### src/rtl/mem_arbiter_pkg.sv
// Shared types for the I/D line-fill arbiter.
// Line geometry plus FSM and ownership encodings.
package mem_arbiter_pkg;

   localparam int LINE_W      = 512;
   localparam int OFFSET_BITS = 6;

   typedef enum logic [1:0] {
      IDLE,
      REQ,
      RESP
   } state_t;

   typedef enum logic {
      OWN_I,
      OWN_D
   } owner_t;

endpackage

### src/rtl/mem_arb_watchdog.sv
// Fill watchdog: counts stalled REQ cycles and flags the final one.
// Held clear outside REQ so every fill starts from zero.
module mem_arb_watchdog #(
   parameter int TIMEOUT = 255
) (
   input  logic clk,
   input  logic rst,
   input  logic clr,
   input  logic en,
   output logic expired
);

   localparam logic [7:0] LAST = 8'(TIMEOUT - 1);

   logic [7:0] count;

   always_ff @(posedge clk or negedge rst) begin
      if (!rst) begin
         count <= '0;
      end else if (clr) begin
         count <= '0;
      end else if (en) begin
         count <= count + 8'd1;
      end
   end

   assign expired = (count == LAST);

endmodule

### src/rtl/mem_arbiter.sv
// Round-robin line-fill arbiter between I-cache, D-cache and the line bus.
// One fill in flight; an idle cycle separates fills as bus turnaround.
module mem_arbiter
   import mem_arbiter_pkg::*;
#(
   parameter int ADDR_W  = 32,
   parameter int TIMEOUT = 255
) (
   input  logic              clk,
   input  logic              rst,
   input  logic              i_addr_valid,
   input  logic [ADDR_W-1:0] i_addr,
   output logic              i_data_ready,
   output logic [LINE_W-1:0] i_data,
   output logic              i_err,
   input  logic              d_addr_valid,
   input  logic [ADDR_W-1:0] d_addr,
   output logic              d_data_ready,
   output logic [LINE_W-1:0] d_data,
   output logic              d_err,
   output logic              mem_addr_valid,
   output logic [ADDR_W-1:0] mem_addr,
   input  logic              mem_data_ready,
   input  logic [LINE_W-1:0] mem_data_i
);

   state_t            state;
   owner_t            owner;
   owner_t            last_grant;
   owner_t            pick;
   logic [ADDR_W-1:0] line_addr;
   logic [LINE_W-1:0] line_q;
   logic              expired;
   logic              wd_clr;
   logic              wd_en;
   logic              unused_ofs;

   assign unused_ofs = ^{i_addr[OFFSET_BITS-1:0], d_addr[OFFSET_BITS-1:0]};

   assign wd_clr = (state != REQ);
   assign wd_en  = (state == REQ) && !mem_data_ready;

   mem_arb_watchdog #(
      .TIMEOUT (TIMEOUT)
   ) u_wd (
      .clk     (clk),
      .rst     (rst),
      .clr     (wd_clr),
      .en      (wd_en),
      .expired (expired)
   );

   // On conflict the client that did not win last time goes first
   always_comb begin
      pick = OWN_D;
      if (i_addr_valid && d_addr_valid) begin
         pick = (last_grant == OWN_I) ? OWN_D : OWN_I;
      end else if (i_addr_valid) begin
         pick = OWN_I;
      end
      line_addr = {d_addr[ADDR_W-1:OFFSET_BITS], {OFFSET_BITS{1'b0}}};
      if (pick == OWN_I) begin
         line_addr = {i_addr[ADDR_W-1:OFFSET_BITS], {OFFSET_BITS{1'b0}}};
      end
   end

   always_ff @(posedge clk or negedge rst) begin
      if (!rst) begin
         state          <= IDLE;
         owner          <= OWN_I;
         last_grant     <= OWN_D;
         line_q         <= '0;
         mem_addr_valid <= 1'b0;
         mem_addr       <= '0;
         i_data_ready   <= 1'b0;
         d_data_ready   <= 1'b0;
         i_err          <= 1'b0;
         d_err          <= 1'b0;
      end else begin
         unique case (state)
            IDLE: begin
               if (i_addr_valid || d_addr_valid) begin
                  mem_addr       <= line_addr;
                  owner          <= pick;
                  last_grant     <= pick;
                  mem_addr_valid <= 1'b1;
                  state          <= REQ;
               end
            end
            REQ: begin
               // Data on the final watchdog cycle still counts as success
               if (mem_data_ready || expired) begin
                  line_q         <= mem_data_ready ? mem_data_i : '0;
                  mem_addr_valid <= 1'b0;
                  i_data_ready   <= (owner == OWN_I);
                  d_data_ready   <= (owner == OWN_D);
                  i_err          <= (owner == OWN_I) && !mem_data_ready;
                  d_err          <= (owner == OWN_D) && !mem_data_ready;
                  state          <= RESP;
               end
            end
            RESP: begin
               i_data_ready <= 1'b0;
               d_data_ready <= 1'b0;
               i_err        <= 1'b0;
               d_err        <= 1'b0;
               state        <= IDLE;
            end
            default: begin
               state <= IDLE;
            end
         endcase
      end
   end

   assign i_data = i_data_ready ? line_q : '0;
   assign d_data = d_data_ready ? line_q : '0;

endmodule

### config.mk
export PLATFORM = asap7
export DESIGN_NAME = mem_arbiter
export DESIGN_NICKNAME = d
export VERILOG_FILES = /design/src/rtl/mem_arbiter_pkg.sv /design/src/rtl/mem_arb_watchdog.sv /design/src/rtl/mem_arbiter.sv
export SDC_FILE = /design/constraint.sdc
export NUM_CORES = 1
export LEC_CHECK = 0
export CORE_AREA = 1 1 55.3 55.5
export CORNER = TC
export DETAILED_ROUTE_END_ITERATION = 16
export DIE_AREA = 0 0 56.3 56.5
export DONT_BUFFER_PORTS = 1
export HOLD_SLACK_MARGIN = 6.0
export PLACE_DENSITY = 0.3
export SLEW_MARGIN = 20
export SYNTH_ARGS = -nofsm -noshare
export SYNTH_HDL_FRONTEND = slang
export SYNTH_SLANG_ARGS = --single-unit
### constraint.sdc
# times in ps, capacitances in fF
create_clock -name clk -period 330 [get_ports clk]
set_input_delay 33 -clock clk [delete_from_list [all_inputs] [get_ports clk]]
set_output_delay 33 -clock clk [all_outputs]
set_load 2 [all_outputs]
Word level (Yosys, flattened, before mapping). Cells that the tools add are included.

Memories kept: 0. Bits in read-only memories: 0. Register bits: 561. Bits in latches: 0. Bits in writable memories: 0. Word-level logic and storage cells: 58. Input port bits: 581. Output and inout port bits: 1061.

Add/subtract/negate cells: 1. Reductions and logical operators: 16. Div/mod/pow operators: 0. $lt $le $gt $ge: 0. Shift operators: 0. Bitwise gates (word level): 1. Mux-type cells: 23. Equality and inequality tests: 6. $mul: 0.

Operator list (count): $mux 512 (3); $mux 32 (1); $mux 8 (2); $pmux 1 s2 (5); $mux 1 (9); $add 8x1->8 const B (1); $eq 8x8->1 const B (1); $reduce_and 2->1 (4); $reduce_bool 2->1 (3); $logic_and 1x1->1 (4); $mux 2 (2); $ne 2x1->1 const B (2); $pmux 2 s2 (1); $reduce_and 3->1 (1); $eq 2x1->1 const B (1); $eq 2x2->1 const B (1); $logic_not 2->1 (1); $logic_or 1x1->1 (2); $ne 2x2->1 const B (1); $logic_not 1->1 (1); $not 1->1 (1).

Logic depth before layout (Yosys ltp). Gate-level depths: netlist of the first run.

Depth in word-level cells: 4. Mapped depth: 8. Gate-level depth less buffers: 4.

Modules after synthesis. A second synthesis of the first run with hierarchy kept.

Cells, all modules: 3079. Area total of the unflattened synthesis: 440.243 µm².

By module, submodules not included: mem_arbiter (instances 1, cells an instance 3042, seq. area each 207.357 µm², area each 434.338 µm²); mem_arb_watchdog (instances 1, cells an instance 37, seq. area each 3.033 µm², area each 5.905 µm²).

Least setup slack after synthesis of the first run. Ideal clock, no wire load.

Kind: reg2reg. From: register u_wd.count[3]. To: register line_q[0]. Cell stages (with the launch flop): 9. Buffers on the path: 4. Data arrival time: 321.0 ps. Setup slack: 0.3 ps. Path through: DFFASRHQNx1 > OR4x1 > OR5x1 > BUFx3 > AO21x1 > BUFx6f > BUFx12f > BUFx6f > AO32x1.

Longest elaborated chain between the ends: 3.

RTL lines: start: declaration (RTL line mem_arb_watchdog.sv:15) `logic [7:0] count;`; start signal: assignment (RTL line mem_arb_watchdog.sv:23) `count <= count + 8'd1;`; $eq 8x8->1 (RTL line mem_arb_watchdog.sv:27) `assign expired = (count == LAST);`; $logic_or 1x1->1 (RTL line mem_arbiter.sv:92) `if (mem_data_ready || expired) begin`; $reduce_and 2->1 (no source line); end signal: assignment (RTL line mem_arbiter.sv:93) `line_q <= mem_data_ready ? mem_data_i : '0;`; end: declaration (RTL line mem_arbiter.sv:32) `logic [LINE_W-1:0] line_q;`.

Every way passes these cells. A chain may end at the register's enable or synchronous reset.

Final worst setup path of the first run.
From: register u_wd.count[4]. To: register line_q[268].

Same word-level chain as after synthesis.

==> results of run 1 <==
-- per-layer routing --
layer / GRT usage [%] / vias to the layer above / routed length [µm]
M5: 3.09 / 14 / 1430
M1: - / 14500 / -
M3: 15.0 / 3994 / 10800
M7: 0.0275 / - / 0
M6: 0.185 / 8 / 43
M2: 18.2 / 24600 / 9360
M4: 4.32 / 1117 / 2870
-- stage by stage --
stage	TNS [ps]	hold WS, ps	power (W)
floorplan	0	6.33	0.00896
global placement	-15242	13.5	0.0103
detailed placement	-10314	13.6	0.0103
CTS	-39754	-69.1	0.0134
global route	-40331	-18.6	0.0151
finish	-12204	-9.21	0.0146
-- cell type report --
type | count | share of cell area [%]
inverters | 550 | 3.56
tie cells | 561 | 3.63
multi-input cells | 1692 | 26.8
repair buffers | 2178 | 29.4
flip-flops and latches | 555 | 31.1
clock buffers | 55 | 2.77
clock inverters | 13 | 0.241
well taps | 605 | 2.61
-- worst register-to-register path, stage by stage, from the launching register on --
cell and delay [ps]:
DFFASRHQNx1 70, OR4x1 44, OR5x1 49, AO21x2 35, BUFx6f 24, BUFx12f 28
BUFx12f 21, BUFx12f 29, BUFx12f 20, AO32x1 30
-- cell families (layout without fill, tap and decap cells) --
kind of cell    count (synthesis)  in the layout  share of synthesized area, %
buf+inv                       856           2796                          11.9
xor+xnor                        2              2                        0.0749
flops                         555            555                          49.1
other cells                     2            561                        0.0204
simple gates                 1137           1137                          23.3
compound gates                553            553                          15.7
-- sequential cells by signal (all words and copies together) (netlist names) --
signal / flops
u_wd.count: 8
state: 2
i_data_ready: 1
mem_addr: 26
i_err: 1
line_q: 512
last_grant: 1
d_data_ready: 1
owner: 1
mem_addr_valid: 1
d_err: 1
-- path summary, 6_finish.rpt --
kind / to / slack (ps) / depth (start not counted)
hold reg to reg: u_wd.count[7] / 72 / 2
setup / recovery: line_q[268] / -28 / 9
setup reg to reg: line_q[268] / -28 / 9
max in group asynchronous: line_q[250] / 47 / 8
hold / removal: line_q[56] / -9 / 4
min in group asynchronous: line_q[487] / 7 / 4
-- cell usage in the layout (no fill, tap or decap), drive strengths merged --
cell type,Yosys,final
AND2,55,55
AND3,13,13
AO21,2,2
AO22,1,1
AO32,514,514
AOI21,3,3
BUF,306,2233
CKINVDC,0,1
DFFASRHQN,555,555
INV,550,562
NAND2,30,30
NOR2,1026,1026
NOR3,2,2
OA21,2,2
OA211,1,1
OA31,26,26
OAI21,4,4
OR2,2,2
OR3,3,3
OR4,5,5
OR5,1,1
TIEHI,1,555
TIELO,1,6
XOR2,2,2
-- power by group --
part           total [W]  internal [W]  switching [W]  leakage [nW]
combinational    0.00735       0.00318        0.00417           359
sequential       0.00509       0.00330        0.00179          94.4
clock            0.00213       0.00129       0.000842          31.8
total             0.0146       0.00777        0.00680           486
-- what timing repair did --
| item | 4_1_cts | 5_1_grt |
|---|---|---|
| gates cloned | 20 | 65 |
| hold buffers | 840 | 1036 |
| setup buffers | 23 | 71 |
| endpoints found under the hold margin | 740 | 583 |
| setup endpoints to repair | 1474 | 1639 |
| pin swaps | 23 | 27 |
==> results by group, run 1 <==
Critical path
  • CP max stage delay: 70 ps
  • Critical path buffers and inverters: 5
  • CP max-delay cell: DFFASRHQNx1
  • Req. time, crit path: 414 ps
  • Most frequent CP cell: BUFx12f
  • Crit path max fanout: 6
  • CP Class: reg -> reg
  • Crit. End Element: register
  • Cell Chain, Critical Path: OR4x1, OR5x1, AO21x2, BUFx6f, BUFx12f, BUFx12f, BUFx12f, BUFx12f, AO32x1
  • CP startpoint: u_wd.count[4]
  • Worst r2r src: u_wd.count[4]
  • Worst EP arrival: 442 ps
  • Top delay family on crit path: buffers and inverters
  • CP startpoint kind: register

Synth
  • Post-synthesis sequential element count: 555
  • Top cells by instance count after synthesis: NOR2x1 (1026), DFFASRHQNx1 (555), INVx1 (550), AO32x1 (514), BUFx2 (252)
  • Post-synth cell types: 26
  • Most used DFF post-synth: DFFASRHQNx1
  • Register area share after synthesis: 49.1%
  • YS warnings: 1
  • Cell accounting for the most synthesized area: DFFASRHQNx1
  • Main area contributors after synthesis: DFFASRHQNx1 (49%), NOR2x1 (21%), AO32x1 (14%), INVx1 (5.6%), BUFx2 (4.3%)
  • Post-synthesis instance area: 428 µm²
  • Avg Cell Area, Syn: 0.138 µm²
  • Post-synth ARST share: 100%
  • Top-count cell post-synth: NOR2x1
  • Syn Inst Count: 3105
  • Share of the synthesized area in the top cell type: 49.1%

Route
  • Post-Route WL: 24.5 mm
  • Vias/cell: 7.12
  • Initial DRC count: 1009
  • Final ANT Viol Nets: 0
  • Wire per inst: 3.95 µm
  • Via Count: 44200
  • DRC viols: 0
  • DRT Pass-1 Iters: 4

Place
  • # port buffers: 0
  • Dpl hpwl: 18.4 mm
  • Placed insts: 4085
  • Area after DPL: 463 µm²
  • DP Worst Slack: -42.9 ps
  • GP Congestion: 0.624

STA
  • Fmax: 2800 MHz
  • Clock Skew: 11.1 ps
  • Setup ws final: -27.7 ps
  • Final number of setup-violating endpoints: 1080
  • Final Hold Violating Endpoints: 174
  • Tcrit/Tclk final: 108%
  • RSZ-0062 raised after global routing: true
  • Max-slew violations: 0
  • Worst hold margin: -9.21 ps
  • Min Tclk post-route: 358 ps
  • Worst slew margin: 18.7%
  • Worst-Margin Slew: 260 ps

CTS
  • CTS max path bufs: 3
  • Skew-Pair Late Insertion Delay: 95 ps
  • Clock transition at path regs: 16 ps
  • Htree depth: 2
  • TritonCTS clock tree: done
  • CTS Root Cell: BUFx16f
  • CTS buffer count: 37
  • CTS sink count: 555

GRT
  • Total gr overflow: 0
  • First-pass GRT wire length: 29.7 mm
  • Largest net degree at the start of global routing: 140
  • GRT Overall Usage: 8.24%
  • Vias in the first global route: 32600

Floorplanning
  • Die height: 56.5 µm
  • Die Wd: 56.3 µm
  • Number of I/O pins: 1642
  • Starting density of the core: 14.5%
  • Die area: 0.00318 mm²
  • Core area: 0.00295 mm²
  • Row count: 201

Cells and area
  • N_diodes: 0
  • Final instance area: 677 µm²
  • Synth-to-Final Area Change: 58.0%
  • Share of layout cells above drive strength 1: 45.9%
  • Fill cells: 13000
  • Final Non-Filler Cells: 6209
  • Register Area: 210 µm²
  • Multi-input logic area: 181 µm²
  • NumNets Final: 6156
  • Final Core Density: 23.0%

Run
  • Maxcap violations: 0

Pwr
  • Static Leakage: 486 nW
  • PwrDens: 21500 mW/mm²
  • Worst VDD drop: 0.00910 V

Hold path
  • Worst Hold Launch: mem_data_i[56]
  • Hold/Removal Path Class: in -> reg

Status
  • Status: complete, but fails checks
  • Failing checks: negative hold slack, negative setup slack
(Power assumes the default switching activity.)
==> inputs of run 2 (changes only) <==
==> constraint.sdc (replaced) <==
# times in ps, capacitances in fF
create_clock -name clk -period 330 [get_ports clk]
set_input_delay 16.5 -clock clk [delete_from_list [all_inputs] [get_ports clk]]
set_output_delay 16.5 -clock clk [all_outputs]
set_load 2 [all_outputs]
==> run 2 against run 1 <==
Against the previous run: the flow still finishes with violations (negative hold slack, negative setup slack); die area did not move; routed wire length fell by 2.1%; final cell count fell by 0.42%; count of clock-buffer cells in the layout rose by 1; register-to-register slack improved by 9 ps; via count fell by 1.4%; final area fell by 0.27%.
==> results by group, run 2 (synthesis gave the netlist of run 1 again) <==
Pwr
  • Static Leakage: 478 nW
  • PwrDens: 21700 mW/mm²
  • Int Power: 0.00778 W
  • Worst VDD drop: 0.00781 V
  • Seq pwr share: 35.0%
  • Clock power frac: 14.4%
  • Combinational share of power: 50.5%
  • Psw: 0.00686 W
  • Design Power: 0.0146 W
  • Sw frac: 46.9%

Floorplanning
  • Starting density of the core: 14.5%
  • Core area: 0.00295 mm²
  • Die Wd: 56.3 µm
  • Row count: 201
  • Die height: 56.5 µm
  • Number of I/O pins: 1642
  • Die area: 0.00318 mm²

Status
  • Failing checks: negative hold slack, negative setup slack
  • Status: complete, but fails checks

Place
  • DP Worst Slack: -34.9 ps
  • Placed insts: 4108
  • GP Congestion: 0.620
  • Dpl hpwl: 18.5 mm
  • # port buffers: 0

Route
  • M3 wire length: 10.6 mm
  • Initial DRC count: 969
  • Final ANT Viol Nets: 0
  • Wire per inst: 3.88 µm
  • Vias/cell: 7.05
  • M2 wire length: 9.07 mm
  • Routed wl M4: 2.86 mm
  • Post-Route WL: 24.0 mm
  • Via Count: 43600
  • DRC viols: 0
  • DRT Pass-1 Iters: 4

STA
  • RSZ-0062 raised after global routing: true
  • Min Tclk post-route: 380 ps
  • Tcrit/Tclk final: 115%
  • Setup ws final: -49.7 ps
  • Worst-Margin Slew: 306 ps
  • Final number of setup-violating endpoints: 552
  • Worst hold margin: -22.3 ps
  • Worst slew margin: 4.41%
  • Max-slew violations: 0
  • Fmax: 2630 MHz
  • Clock Skew: 11.7 ps
  • Final Hold Violating Endpoints: 470

CTS
  • Clock transition at path regs: 18 ps
  • CTS buffer count: 38
  • TritonCTS clock tree: done
  • Htree depth: 2
  • CTS max path bufs: 3
  • Skew-Pair Late Insertion Delay: 94 ps
  • CTS sink count: 555
  • CTS Root Cell: BUFx16f

Cells and area
  • Biggest register: line_q
  • Top flop regs: line_q x512, mem_addr x26, u_wd.count x8
  • Fill cells: 13000
  • Commonest non-fill, non-tap cells in the layout: BUFx2 (1878), NOR2x1 (715), DFFASRHQNx1 (555), TIEHIx1 (555), INVx1 (550)
  • NumNets Final: 6130
  • Share of layout cells above drive strength 1: 47.0%
  • Most common cell after layout, fill and taps aside: BUFx2
  • Synth-to-Final Area Change: 57.5%
  • N_diodes: 0
  • Final Non-Filler Cells: 6183
  • Max reg flops: 512

Critical path
  • R2r endpoint: line_q[390]
  • Worst EP arrival: 492 ps
  • CP startpoint: rst
  • Reg2reg setup slack: -19 ps
  • Worst r2r src: u_wd.count[6]
  • Req. time, crit path: 442 ps
  • Crit path max fanout: 83
  • Cell depth of the worst flop-to-flop path: 8
  • CP Class: in -> async
  • Crit. End Element: async pin
  • CP startpoint kind: input pin

GRT
  • First-pass GRT wire length: 29.6 mm
  • Largest net degree at the start of global routing: 140
  • Total gr overflow: 0
  • GRT Overall Usage: 8.23%
  • Vias in the first global route: 33100

Hold path
  • Hold Path Stages: 4
  • Endpoint, Worst Hold: line_q[474]
  • Worst Hold Launch: mem_data_i[474]
  • Hold/Removal Path Class: in -> reg

Run
  • Maxcap violations: 0
==> run 2: worst max-delay path by stage <==
stage	end	slack, ps	cells after the start
finish	line_q[13]	-50	9
global route	d_data[258]	-41	3
CTS	d_data[129]	-28	5
detailed placement	line_q[293]	-35	6
global placement	line_q[301]	-27	6
floorplan	line_q[0]	0.3	8
==> run 2: stage by stage <==
stage / setup TNS [ps] / instance area [µm²] / util [%]
floorplan: 0 / 453 / -
CTS: -17828 / 568 / 19.3
global route: -29419 / 675 / 22.9
global placement: -5696 / 463 / 15.7
detailed placement: -8188 / 465 / 15.8
finish: -6409 / 675 / 22.9
==> run 2: per-layer routing <==
layer	part of all wire (%)	vias to the layer above	track usage, %
M5	6.0	14	3.25
M7	0	-	0
M4	12	1097	4.73
M2	38	24100	17.8
M3	44	3881	15.0
M1	-	14500	-
M6	0.067	0	0.119
==> run 2: layout make-up <==
class / instances / area, µm² / share of cell area [%]
flip-flops and latches: 555 / 210 / 31.2
clock inverters: 13 / 1.43 / 0.212
clock buffers: 56 / 18.9 / 2.79
multi-input cells: 1692 / 185 / 27.5
repair buffers: 2151 / 193 / 28.6
tie cells: 561 / 24.5 / 3.64
well taps: 605 / 17.6 / 2.61
inverters: 550 / 24.1 / 3.56
==> run 2: critical path: stages <==
cell and delay, ps:
BUFx2 14, BUFx2 17, BUFx2 17, BUFx8 27, BUFx24 28, BUFx24 57
BUFx24 28, BUFx24 62, BUFx24 29
==> run 2: timing repair <==
item	CTS	global route
hold buffers	844	1031
endpoints found under the hold margin	854	635
gates cloned	24	42
setup endpoints to repair	1399	1504
pin swaps	2	9
setup buffers	15	45
==> run 2: power by group through the flow <==
stage	clock network (W)	logic, W	registers [W]
2_1_floorplan	0	0.00465	0.00431
3_3_place_gp	0	0.00539	0.00494
3_5_place_dp	0	0.00536	0.00496
4_1_cts	0.00215	0.00632	0.00503
5_1_grt	0.00222	0.00772	0.00521
6_report	0.00212	0.00740	0.00513
==> inputs of run 3 (changes only) <==
==> constraint.sdc (replaced) <==
# times in ps, capacitances in fF
create_clock -name clk -period 330 [get_ports clk]
set_input_delay 66 -clock clk [delete_from_list [all_inputs] [get_ports clk]]
set_output_delay 66 -clock clk [all_outputs]
set_load 2 [all_outputs]
==> run 3 against run 2 <==
Against the previous run: the run ends with negative setup slack unresolved; global-route usage rose by 0.11 points; via count decreased by 4.5%; critical path type unchanged; final cell count fell by 7.0%; total power up 0.65%; setup slack worse by 9.5 ps; count of clock-buffer cells in the layout rose by 1; clock skew is 0.90 ps higher.
==> results by group, run 3 (synthesis gave the netlist of run 1 again) <==
STA
  • Fin Setup TNS: -44492 ps
  • Clock Skew: 12.6 ps
  • Final number of setup-violating endpoints: 1453
  • Max-slew violations: 0
  • Tcrit/Tclk final: 118%
  • Worst slew margin: 14.2%
  • Min Tclk post-route: 389 ps
  • Worst-Margin Slew: 275 ps
  • Fmax: 2570 MHz
  • RSZ-0062 raised after global routing: true
  • Setup ws final: -59.1 ps
  • Final Hold Violating Endpoints: 0

Critical path
  • Worst path depth: 7
  • Crit path max fanout: 88
  • Critical path buffers and inverters: 7
  • CP startpoint: rst
  • CP max stage delay: 68 ps
  • CP max-delay cell: BUFx24
  • Top delay family on crit path: buffers and inverters
  • CP startpoint kind: input pin
  • Worst EP arrival: 500 ps
  • Cell depth of the worst flop-to-flop path: 7
  • Req. time, crit path: 441 ps
  • Worst r2r src: u_wd.count[6]
  • Cell Chain, Critical Path: BUFx2, BUFx2, BUFx8, BUFx24, BUFx24, BUFx24, BUFx24
  • CP Class: in -> async
  • Most frequent CP cell: BUFx24
  • Crit. End Element: async pin

Pwr
  • Static Leakage: 447 nW
  • Worst VDD drop: 0.0110 V
  • PwrDens: 22700 mW/mm²

Route
  • Final ANT Viol Nets: 0
  • Post-Route WL: 23.7 mm
  • Via Count: 41600
  • Wire per inst: 4.13 µm
  • DRC viols: 0
  • Vias/cell: 7.24
  • DRT Pass-1 Iters: 4
  • Initial DRC count: 1032

GRT
  • Vias in the first global route: 33300
  • First-pass GRT wire length: 30.1 mm
  • GRT Overall Usage: 8.34%
  • Total gr overflow: 0
  • Largest net degree at the start of global routing: 140

Place
  • GP Congestion: 0.626
  • Placed insts: 4092
  • # port buffers: 0
  • Dpl hpwl: 18.4 mm
  • DP Worst Slack: -65.6 ps

Cells and area
  • NumNets Final: 5701
  • Synth-to-Final Area Change: 51.3%
  • Most common cell after layout, fill and taps aside: BUFx2
  • Commonest non-fill, non-tap cells in the layout: BUFx2 (1471), NOR2x1 (610), DFFASRHQNx1 (555), TIEHIx1 (555), INVx1 (549)
  • Fill cells: 12800
  • N_diodes: 0
  • Final Non-Filler Cells: 5750
  • Biggest register: line_q
  • Share of layout cells above drive strength 1: 44.6%
  • Top flop regs: line_q x512, mem_addr x26, u_wd.count x8
  • Max reg flops: 512

Floorplanning
  • Core area: 0.00295 mm²
  • Die Wd: 56.3 µm
  • Number of I/O pins: 1642
  • Row count: 201
  • Die area: 0.00318 mm²
  • Starting density of the core: 14.5%
  • Die height: 56.5 µm

CTS
  • CTS sink count: 555
  • CTS buffer count: 38
  • Clock transition at path regs: 18 ps
  • CTS Root Cell: BUFx16f
  • CTS max path bufs: 3
  • TritonCTS clock tree: done
  • Htree depth: 2
  • Skew-Pair Late Insertion Delay: 95 ps

Hold path
  • Worst Hold Launch: mem_data_i[509]
  • Hold/Removal Path Class: in -> reg
  • Hold Path Stages: 3

Status
  • Status: complete, but fails checks
  • Failing checks: negative setup slack

Run
  • Maxcap violations: 0
-- run 3: changes by cell type in the layout (fill, tap and decap cells not counted), sizes merged --
cell,delta
BUF,-428
INV,-4
CKINVDC,-1
-- run 3: tightest hold or removal path, cell delays in order --
cell and delay [ps]:
BUFx2 16, BUFx2 20, AO32x1 24
-- run 3: report_power, final --
group          switching [W]  internal (W)
Sequential           0.00190       0.00330
Combinational        0.00426       0.00318
Clock               0.000813       0.00128
Total                0.00697       0.00777
-- run 3: final cells by class --
cell class              count  area [µm²]  area share [%]
clock inverters             8       0.831           0.128
clock buffers              57        18.9            2.92
tie cells                 561        24.5            3.79
flip-flops and latches    555         210            32.5
repair buffers           1722         160            24.7
inverters                 550        24.2            3.73
well taps                 605        17.6            2.72
multi-input cells        1692         191            29.5
-- run 3: routing by layer --
metal / global-route usage, % / wire length, µm / vias up
M7: 0 / 0 / -
M1: - / - / 13600
M3: 15.4 / 10700 / 3724
M4: 4.48 / 2710 / 1071
M5: 3.15 / 1290 / 12
M2: 18.2 / 9050 / 23200
M6: 0.0943 / 17 / 4
-- run 3: repair_timing --
action                                 in CTS  in global routing
setup endpoints to repair                1439               1582
pin swaps                                   0                  4
cloned                                     43                 28
hold buffers                              848                618
setup buffers                              31                 21
endpoints found under the hold margin     650                414
-- run 3: per-stage QoR --
stage	utilization [%]	area (µm²)	hold WS, ps	power [W]
after CTS	19.6	577	-37.1	0.0139
after global placement	15.7	462	46.5	0.0103
after floorplan	-	453	39.3	0.00896
final	22.0	648	15.6	0.0147
after detailed placement	15.7	463	46.9	0.0103
after global routing	22.0	648	4.19	0.0152
-- run 3: path summary, 6_finish.rpt --
check	end	slack, ps
max in group clk	d_data[40]	-52
min in group asynchronous	line_q[475]	25
worst max-delay path	line_q[10]	-59
worst min-delay path	line_q[509]	16
worst max register to register	line_q[297]	-37
worst min register to register	owner	72
